$ cat config.mk
export PLATFORM = asap7
export DESIGN_NAME = leaf_spine_uplink
export DESIGN_NICKNAME = d
export VERILOG_FILES = /design/src/rtl/leaf_spine_uplink.sv
export SDC_FILE = /design/constraint.sdc
export NUM_CORES = 1
export LEC_CHECK = 0
export BUFFER_PORTS_ARGS = -buffer_cell BUFx2_ASAP7_75t_R
export CORE_MARGIN = 1
export CORE_UTILIZATION = 25
export CORNER = TC
export DETAILED_ROUTE_END_ITERATION = 7
export PLACE_DENSITY = 0.5
export SYNTH_ARGS = -nofsm -noshare
export SYNTH_HDL_FRONTEND = slang
export SYNTH_SLANG_ARGS = --single-unit
$ cat constraint.sdc
# times in ps, capacitances in fF
create_clock -name clk -period 300 [get_ports clk]
set_input_delay 60 -clock clk [delete_from_list [all_inputs] [get_ports clk]]
set_output_delay 60 -clock clk [all_outputs]
set_load 3 [all_outputs]
$ cat src/rtl/leaf_spine_uplink.sv
// leaf_spine_uplink: merges NUM_SRC local flit sources onto one spine-facing
// uplink. Arbitration is round-robin. Credit-based flow control keeps the block
// from overrunning the spine port's CREDITS-deep input FIFO. Flits pass through
// unmodified, so the destination address in the header reaches the spine as sent.
//
// Handshake: source i transfers a flit in every cycle where src_valid[i] and
// src_ready[i] are both high at the rising edge. src_ready is a combinational
// grant and never depends on the cycle's own transfer. A source may drop
// src_valid without a transfer at any time and loses nothing. On the uplink,
// up_valid is a one-cycle pulse per flit with no back-pressure, and each
// up_credit_ret pulse returns one FIFO slot.
module leaf_spine_uplink #(
  parameter int DWIDTH  = 16,
  parameter int NUM_SRC = 4,
  parameter int CREDITS = 8,
  parameter int CW      = $clog2(CREDITS + 1)
) (
  input  logic                        clk,
  input  logic                        reset,
  input  logic [NUM_SRC*DWIDTH-1:0]   src_data,
  input  logic [NUM_SRC-1:0]          src_valid,
  output logic [NUM_SRC-1:0]          src_ready,
  output logic [DWIDTH-1:0]           up_data,
  output logic                        up_valid,
  input  logic                        up_credit_ret,
  output logic [CW-1:0]               credit_count,
  output logic                        credit_err,
  output logic [15:0]                 tx_count,
  output logic [1:0]                  state_dbg
);

  localparam int IW = (NUM_SRC > 1) ? $clog2(NUM_SRC) : 1;

  typedef enum logic [1:0] {
    INIT  = 2'd0,
    RUN   = 2'd1,
    STALL = 2'd2
  } state_t;

  state_t            state;
  logic [IW-1:0]     last_grant;
  logic [IW-1:0]     grant_idx;
  logic              grant_found;
  logic              arb_en;
  logic              xfer;
  logic [DWIDTH-1:0] grant_data;
  int                cand;

  assign state_dbg = state;

  // Arbitration is allowed only in RUN while at least one credit is held.
  assign arb_en = (state == RUN) && (credit_count != '0);

  // Rotating priority search: start just after the last winner and wrap around.
  always_comb begin
    grant_idx   = '0;
    grant_found = 1'b0;
    cand        = 0;
    for (int k = 1; k <= NUM_SRC; k++) begin
      cand = (int'(last_grant) + k) % NUM_SRC;
      if (!grant_found && src_valid[cand[IW-1:0]]) begin
        grant_found = 1'b1;
        grant_idx   = cand[IW-1:0];
      end
    end
  end

  // One-hot grant to the winning source; no grant when arbitration is disabled.
  always_comb begin
    src_ready = '0;
    if (arb_en && grant_found) begin
      src_ready[grant_idx] = 1'b1;
    end
  end

  assign xfer       = arb_en && grant_found;
  assign grant_data = src_data[grant_idx*DWIDTH +: DWIDTH];

  // FSM, send register, credit counter and statistics, all updated on one edge.
  always_ff @(posedge clk) begin
    if (reset) begin
      state        <= INIT;
      last_grant   <= IW'(NUM_SRC - 1);
      up_data      <= '0;
      up_valid     <= 1'b0;
      credit_count <= CW'(CREDITS);
      credit_err   <= 1'b0;
      tx_count     <= '0;
    end else begin
      // Send path: the flit appears on the uplink one cycle after the transfer.
      up_valid <= xfer;
      if (xfer) begin
        up_data    <= grant_data;
        tx_count   <= tx_count + 16'd1;
        last_grant <= grant_idx;
      end

      // A send and a return in the same cycle cancel out, so no error is raised.
      if (xfer && !up_credit_ret) begin
        credit_count <= credit_count - CW'(1);
      end else if (!xfer && up_credit_ret) begin
        if (credit_count == CW'(CREDITS)) begin
          credit_err <= 1'b1;
        end else begin
          credit_count <= credit_count + CW'(1);
        end
      end

      case (state)
        INIT: state <= RUN;
        RUN: begin
          if (xfer && !up_credit_ret && (credit_count == CW'(1))) begin
            state <= STALL;
          end
        end
        STALL: begin
          if (up_credit_ret) begin
            state <= RUN;
          end
        end
        default: state <= INIT;
      endcase
    end
  end

endmodule

After elaboration in Yosys (flattened, before gate mapping). Index checks and enable logic that the tools add are counted. W data, S select, Z words.

Shifts and indexed selects: 1. Muxes and demuxes: 25. $add $sub $neg: 7. Order comparisons: 6. Div/mod/pow operators: 0. Equal/unequal tests: 7. Multipliers: 0. Reduce and logical (&&, ||, !) cells: 20. Bitwise logic cells: 1.

Operators by type and width (count): $shiftx A64 B7 Y16 (1); $add A16 B1 Y16 const B (1); $mux W4 (4); $lt A2 B3 Y1 const B (5); $mux W2 (6); $logic_and A1 B1 Y1 (9); $mux W1 (9); $bmux W1 S2 (4); $pmux W2 S3 (1); $logic_not A1 Y1 (5); $add A2 B1 Y2 const B (2); $add A2 B2 Y2 const B (2); $add A4 B1 Y4 const B (1); $eq A4 B1 Y1 const B (1); $eq A4 B4 Y1 const B (1); $ne A2 B2 Y1 const B (2); $reduce_and A2 Y1 (2); $reduce_bool A4 Y1 (1); $sub A4 B1 Y4 const B (1); $reduce_and A3 Y1 (1); $demux W1 S2 (1); $eq A2 B1 Y1 const B (1); $eq A2 B2 Y1 const B (1); $ge A2 B1 Y1 const B (1); other kinds (4) (4).

Latch bits: 0. Flip-flop bits (word level): 42. ROM bits: 0. RAM bits: 0. Bits of input ports: 71. Memories kept: 0.

Logic depth before layout (Yosys ltp). Gate-level depths: netlist of the first run.

Word-level depth: 18. Gate-level depth with buffers: 8. Gate-level depth less buffers: 6.

Worst setup path after synthesis of the first run. No wires, ideal clock.

Kind: reg2out. Start: reg last_grant[1]. End: out src_ready[3]. Setup slack: -33.0 ps. Path buffers: 3. Cell stages (with the launch flop): 8. Required time: 240.0 ps. Arrival time: 273.0 ps. Cell sequence: DFFHQNx1 > INVx1 > AO21x1 > AO221x1 > BUFx2 > BUFx2 > BUFx3 > AND3x1.

Cells in the longest elaborated chain, start to end: 18. Elaborated cells between the ends (all ways): 33. Classes of those cells: add/sub: 4; order compare: 2; mux: 19; reduce/logical: 8.

RTL lines: from (decl) (line 41) `logic [IW-1:0] last_grant;`; from (signal assigned) (line 83) `last_grant <= IW'(NUM_SRC - 1);`; from (signal assigned) (line 95) `last_grant <= grant_idx;`; $add A2 B1 Y2 (line 60) `cand = (int'(last_grant) + k) % NUM_SRC;`; $bmux W1 S2 (line 61) `if (!grant_found && src_valid[cand[IW-1:0]]) begin`; $mux W1 (not written as such) (line 61); $mux W1 (line 61); $logic_not A1 Y1 (line 61); $logic_and A1 B1 Y1 (line 61); $mux W1 (line 61); $logic_not A1 Y1 (line 61); (+2 left out); $logic_not A1 Y1 (line 61); $logic_and A1 B1 Y1 (line 61); $mux W2 (line 61); $lt A2 B3 Y1 (not written as such) / $ge A2 B1 Y1 (equally long branches) (line 72) `src_ready[grant_idx] = 1'b1;`; $logic_and A1 B1 Y1 (not written as such) (line 72); $mux W1 (not written as such) (line 72); $demux W1 S2 (line 72); $mux W4 (*) (line 71) `if (arb_en && grant_found) begin`; to (decl) (line 22) `output logic [NUM_SRC-1:0] src_ready,`.

Mark *: on every way between the ends. The rest lies on a longest branch, timed or not. The select of a mux whose other input is x is not followed.

Worst setup path after layout of the first run.
Start: reg last_grant[1]. End: out src_ready[2].

The elaborated chain is that of the path after synthesis.

==> results.py, run 1 <==
metrics = {
    "logic_synthesis": {
        "yosysTopAreaCell": "DFFHQNx1",
        "yosys.area_share.simple_pct": 29.6,
        "syn_nets": 397,
        "ys_ff_latch": 42,
        "syn_avg_cell_area_sq_um": 0.117,
        "synthCells": 326,
        "synth-compound-area-share_pct": 23.3,
        "synth.most_common_cell": "INVx1",
        "synth.area.top_cells": "DFFHQNx1 (32%), AND2x2 (11%), INVx1 (6.6%), AO21x1 (6.0%), AND3x1 (5.5%)",
        "synth-xor-area-share_pct": 5.21,
        "synth_cell_types": 29,
        "yosys_warnings": 1,
        "async_flop_share_pct": 0,
        "synth_fa_ha_area_share_pct": 0,
        "syn_area_sq_um": 38.1,
        "synth_comb_area_leader": "simple AND/OR/NAND/NOR gates",
        "synth_top_area_share_pct": 32.2,
        "ys.flop_type": "DFFHQNx1",
        "netlist_top_cells_count": "INVx1 (57), AND2x2 (48), DFFHQNx1 (42)",
        "yosysSeqAreaShare_pct": 32.2,
    },
    "critical_path": {
        "crit_arrival_ps": 287,
        "cpPeakStageDelay_ps": 68,
        "crit_required_ps": 240,
        "crit_path_frequent_cell": "BUFx3",
        "worstSetupEndpointType": "primary output",
        "worst-path-max-fanout": 5,
        "crit_path_start_kind": "flop",
        "path_class": "flop to primary output",
        "path_cells": "BUFx3 -> AND2x4 -> AO21x1 -> AOI221x1 -> BUFx6f -> AND3x1 -> BUFx3",
        "cpMaxStageDelayCell": "DFFHQNx1",
    },
    "route": {
        "first_iter_violations": 63,
        "drc": 0,
        "via_count": 3331,
        "drt-wirelength-per-cell_um": 1.78,
        "drtPass1Iterations": 4,
        "drtAntennaViolNets": 0,
        "viasPerCell": 5.93,
        "drt_wl_total_mm": 1.00,
    },
    "placement": {
        "dp_hpwl_um": 799,
        "place.port_buffers": 114,
        "dp.cells": 545,
        "globalplace.congestion": 0.555,
        "placed_area_sq_um": 51.0,
    },
    "power": {
        "peakVddDrop_v": 0.00202,
        "p_per_area_nw_per_um2": 10700,
        "total_power_w": 0.000575,
        "p_leak_nw": 50.7,
    },
    "sta": {
        "fin_worst_skew_ps": 3.11,
        "hold_viol_final": 0,
        "worst_slew_pin_slew_ps": 73.6,
        "min_period_ps": 347,
        "setup_slack_ps": -47.0,
        "fmaxAchievable_mhz": 2880,
        "setup_viol": 13,
        "rsz0062_at_grt": "true",
        "fin_crit_sh_pct": 116,
        "holdWs_ps": 29.3,
        "final_max_slew_viol_count": 0,
        "relSlewSlack_pct": 77.0,
    },
    "floorplan": {
        "initial_core_util_pct": 25.6,
        "die_width_um": 14.3,
        "core_sq_um": 149,
        "row_count": 45,
        "ioPinCount": 115,
        "die_h_um": 14.3,
        "dieArea_sq_um": 206,
    },
    "clock_tree": {
        "h-tree-depth": 2,
        "ctsRootBufferMaster": "BUFx4",
        "cts_tree": "built",
        "cts-buffers-inserted": 5,
        "cts_max_path_buffers": 2,
        "clk_pin_slew_ps": 24,
        "clk_latency_ps": 56,
        "clock-sinks": 42,
    },
    "job": {
        "maxCapViolations": 0,
    },
    "grt": {
        "overflow": 0,
        "grt_max_degree": 27,
        "grt.total_usage_pct": 5.93,
        "grt_pass1_wl_mm": 1.59,
        "grt_pass1_vias": 3213,
    },
    "cells_and_area": {
        "syn_to_final_growth_pct": 40.9,
        "finalNetCount": 543,
        "instances_no_fill": 562,
        "num_antenna_cells": 0,
        "drive_gt1_share_pct": 53.0,
        "stdcell_area_sq_um": 53.6,
        "utilization_pct": 36.0,
    },
    "outcome": {
        "outcome": "finished, violations left",
        "violations": "setup timing",
    },
    "worst_hold_path": {
        "hold_class": "primary input to flop",
    },
}
## area by class of cell
cell class / count / area, sq um
inverter: 57 / 2.51
clock buffer: 7 / 0.919
fill: 758 / 95.3
sequential: 42 / 12.2
multi-input combinational: 211 / 22.5
timing repair buffer: 155 / 12.9
tap: 90 / 2.62
## path summary, 6_finish.rpt
check           startpoint            to  slack (ps)  cells past startpoint
max          last_grant[1]  src_ready[2]         -47                      7
max reg2reg  last_grant[1]    up_data[6]         -11                      9
min           src_data[61]   up_data[13]          29                      3
min reg2reg     credit_err    credit_err          68                      2
## registers in the layout, summed over array words and instances (netlist names)
register      flops
up_data          16
state_dbg         2
credit_err        1
credit_count      4
up_valid          1
last_grant        2
tx_count         16
## cell families (layout without fill, tap and decap cells)
family / Yosys count / after routing
flip-flops: 42 / 42
XOR/XNOR: 12 / 12
AO/OA/AOI/OAI: 76 / 76
buffers and inverters: 73 / 219
AND/OR/NAND/NOR: 123 / 123
## per-layer routing
| layer | up-vias | share of wire, % | track usage (%) | wire, um |
|---|---|---|---|---|
| M6 | 0 | 0 | 0 | 0 |
| M4 | 38 | 14 | 4.23 | 145 |
| M3 | 203 | 41 | 10.2 | 408 |
| M7 | - | 0 | 0 | 0 |
| M5 | 0 | 2.7 | 1.31 | 27 |
| M1 | 1376 | - | - | - |
| M2 | 1714 | 42 | 13.5 | 422 |
## critical path, delay by kind of cell, from the launching register on
family | cells | cell delay (ps)
simple gates | 2 | 43
flops | 1 | 68
buf+inv | 3 | 73
compound gates | 2 | 44
## placed cells by master, fill, tap and decap left out, types with 4 or more instances in the layout
| cell type | count |
|---|---|
| AND3x1 | 22 |
| AOI211x1 | 6 |
| AO221x1 | 10 |
| AO21x1 | 26 |
| XNOR2x1 | 4 |
| OR3x1 | 11 |
| XNOR2x2 | 8 |
| DFFHQNx1 | 42 |
| BUFx4 | 5 |
| BUFx2 | 110 |
| AND2x2 | 44 |
| NAND2x1 | 16 |
| OA211x2 | 8 |
| AOI21x1 | 7 |
| AND2x4 | 6 |
| INVx1 | 56 |
| OR4x1 | 8 |
| BUFx6f | 9 |
| BUFx3 | 33 |
| OA21x2 | 11 |
## repair_timing
action                     4_1_cts  5_1_grt
hold buffers                     0        0
pin swaps                       11        4
cloned                           0        1
setup buffers                    6        5
setup endpoints to repair        7       22
gates resized for setup         13       13
## metrics by stage
| step | TNS (ps) | setup WS, ps |
|---|---|---|
| final | -251 | -47.0 |
| after global routing | -371 | -55.7 |
| after CTS | -230 | -51.3 |
| after detailed placement | -46.3 | -10.8 |
| after global placement | -29.5 | -8.15 |
| after floorplan | -65.4 | -11.5 |
## power by group
group / switching [W] / leakage (nW) / internal (W)
Clock: 0.0000525 / 1.21 / 0.0000581
Sequential: 0.00000891 / 9.35 / 0.000197
Combinational: 0.000122 / 40.2 / 0.000136
Total: 0.000184 / 50.7 / 0.000391
Note: power is estimated with default switching activity, not from simulation.
==> inputs of run 2 (changes only) <==
- CELL_PAD_IN_SITES_DETAIL_PLACEMENT: unset -> 2
- CELL_PAD_IN_SITES_GLOBAL_PLACEMENT: unset -> 2
- MAX_ROUTING_LAYER: unset -> M5
- PLACE_DENSITY: 0.5 -> 0.75
==> run 2 against run 1 <==
The run still ends with setup timing unresolved; hold slack lost 1.5 ps; register-to-register slack gained 11 ps; power shrank 3.4%; clock skew grew 0.51 ps; first-iteration DRC count shrank 63%; via count grew 0.81%; die area is the same; utilization shrank 0.33 points; largest power group unchanged; highest routed layer unchanged.
==> results.py, run 2 (synthesis gave the netlist of run 1 again) <==
metrics = {
    "route": {
        "drt_wl_total_mm": 1.10,
        "viasPerCell": 5.98,
        "drc": 0,
        "via_count": 3358,
        "drtPass1Iterations": 4,
        "drtAntennaViolNets": 0,
        "drt-wirelength-per-cell_um": 1.96,
        "first_iter_violations": 23,
    },
    "job": {
        "maxCapViolations": 0,
    },
    "clock_tree": {
        "clk_pin_slew_ps": 26,
        "h-tree-depth": 2,
        "cts_max_path_buffers": 2,
        "cts_tree": "built",
        "ctsRootBufferMaster": "BUFx4",
        "cts-buffers-inserted": 5,
        "clock-sinks": 42,
        "clk_latency_ps": 58,
    },
    "cells_and_area": {
        "largestRegisters": "tx_count: 16 flops, up_data: 16 flops, credit_count: 4 flops",
        "stdcell_area_sq_um": 53.1,
        "final_cell_mix": "BUFx2 (110), INVx1 (56), AND2x2 (45)",
        "syn_to_final_growth_pct": 39.6,
        "drive_gt1_share_pct": 53.0,
        "finalNetCount": 542,
        "num_antenna_cells": 0,
        "final_common_cell": "BUFx2",
        "utilization_pct": 35.7,
    },
    "outcome": {
        "violations": "setup timing",
        "outcome": "finished, violations left",
    },
    "critical_path": {
        "reg2reg_slack_ps": 0.3,
        "crit_arrival_ps": 291,
        "worst-path-max-fanout": 5,
        "crit_path_start_kind": "flop",
        "crit_required_ps": 240,
        "reg2regPathDepth": 6,
        "worstSetupEndpointType": "primary output",
        "path_class": "flop to primary output",
    },
    "power": {
        "p_per_area_nw_per_um2": 10500,
        "peakVddDrop_v": 0.00206,
        "p_leak_nw": 49.9,
    },
    "sta": {
        "worst_slew_pin_slew_ps": 62.0,
        "rsz0062_at_grt": "true",
        "fin_crit_sh_pct": 117,
        "relSlewSlack_pct": 80.6,
        "setup_viol": 4,
        "min_period_ps": 351,
        "fin_worst_skew_ps": 3.62,
        "final_max_slew_viol_count": 0,
        "setup_slack_ps": -51.2,
        "hold_viol_final": 0,
        "fmaxAchievable_mhz": 2850,
    },
    "grt": {
        "grt_max_degree": 35,
        "overflow": 0,
        "grt.total_usage_pct": 8.51,
        "grt_pass1_wl_mm": 1.75,
        "grt_pass1_vias": 3457,
    },
    "floorplan": {
        "dieArea_sq_um": 206,
        "core_sq_um": 149,
        "die_width_um": 14.3,
        "row_count": 45,
        "initial_core_util_pct": 25.6,
        "ioPinCount": 115,
        "die_h_um": 14.3,
    },
    "placement": {
        "place.port_buffers": 114,
        "globalplace.congestion": 0.612,
        "placed_area_sq_um": 51.0,
        "dp_hpwl_um": 911,
    },
    "worst_hold_path": {
        "hold_class": "primary input to flop",
        "hold_depth": 3,
    },
}
## run 2: cell count changes in the layout (fill, tap and decap cells not counted), moves of 2 or more
cell,previous run,this run
AND3x2,2,0
AND3x4,0,2
BUFx10,2,0
BUFx12f,2,0
BUFx3,33,35
INVx3,0,2
## run 2: worst max-delay path, cell delays in order, from the launching register on
cell	delay [ps]
DFFHQNx1	73
INVx2	19
OA211x2	39
AOI221x1	20
BUFx3	26
NOR2x2	14
AND2x4	23
BUFx6f	17
## run 2: layout make-up
type	instances	area, sq um
repair buffers	154	12.4
clock buffers	6	0.627
clock inverters	2	0.146
fillers	945	95.8
multi-input cells	211	22.6
inverters	57	2.51
well taps	90	2.62
flip-flops and latches	42	12.2
## run 2: path summary, 6_finish.rpt
kind,startpoint,end
max,last_grant[1],src_ready[1]
min,src_data[61],up_data[13]
max reg2reg,tx_count[4],tx_count[15]
min reg2reg,credit_err,credit_err
## run 2: timing repair
action                     4_1_cts  5_1_grt
pin swaps                        6        9
hold buffers                     0        0
resized for setup               11        7
setup buffers                    3       12
setup endpoints to repair        8       21
## run 2: metrics by stage
step | hold slack (ps) | instances | power [W] | worst slack (ps) | TNS (ps)
floorplan | 66.2 | 326 | 0.000384 | -11.5 | -65.4
global placement | 67.9 | 544 | 0.000455 | -8.92 | -17.6
detailed placement | 68.1 | 544 | 0.000458 | -12.6 | -62.2
CTS | 27.7 | 555 | 0.000555 | -59.2 | -221
global route | 27.5 | 562 | 0.000578 | -62.6 | -266
finish | 27.8 | 562 | 0.000555 | -51.2 | -190
## run 2: per-layer routing
| metal | global-route usage (%) | up-vias | wire length (um) |
|---|---|---|---|
| M1 | - | 1375 | - |
| M2 | 14.1 | 1758 | 443 |
| M3 | 12.1 | 183 | 487 |
| M4 | 4.63 | 42 | 139 |
| M5 | 1.33 | 0 | 30 |
| M6 | - | 0 | 0 |
| M7 | - | - | 0 |
## run 2: report_power, final
| group | internal [W] | switching (W) |
|---|---|---|
| clock network | 0.0000391 | 0.0000578 |
| logic | 0.000130 | 0.000123 |
| registers | 0.000197 | 0.00000915 |
| total | 0.000365 | 0.000190 |
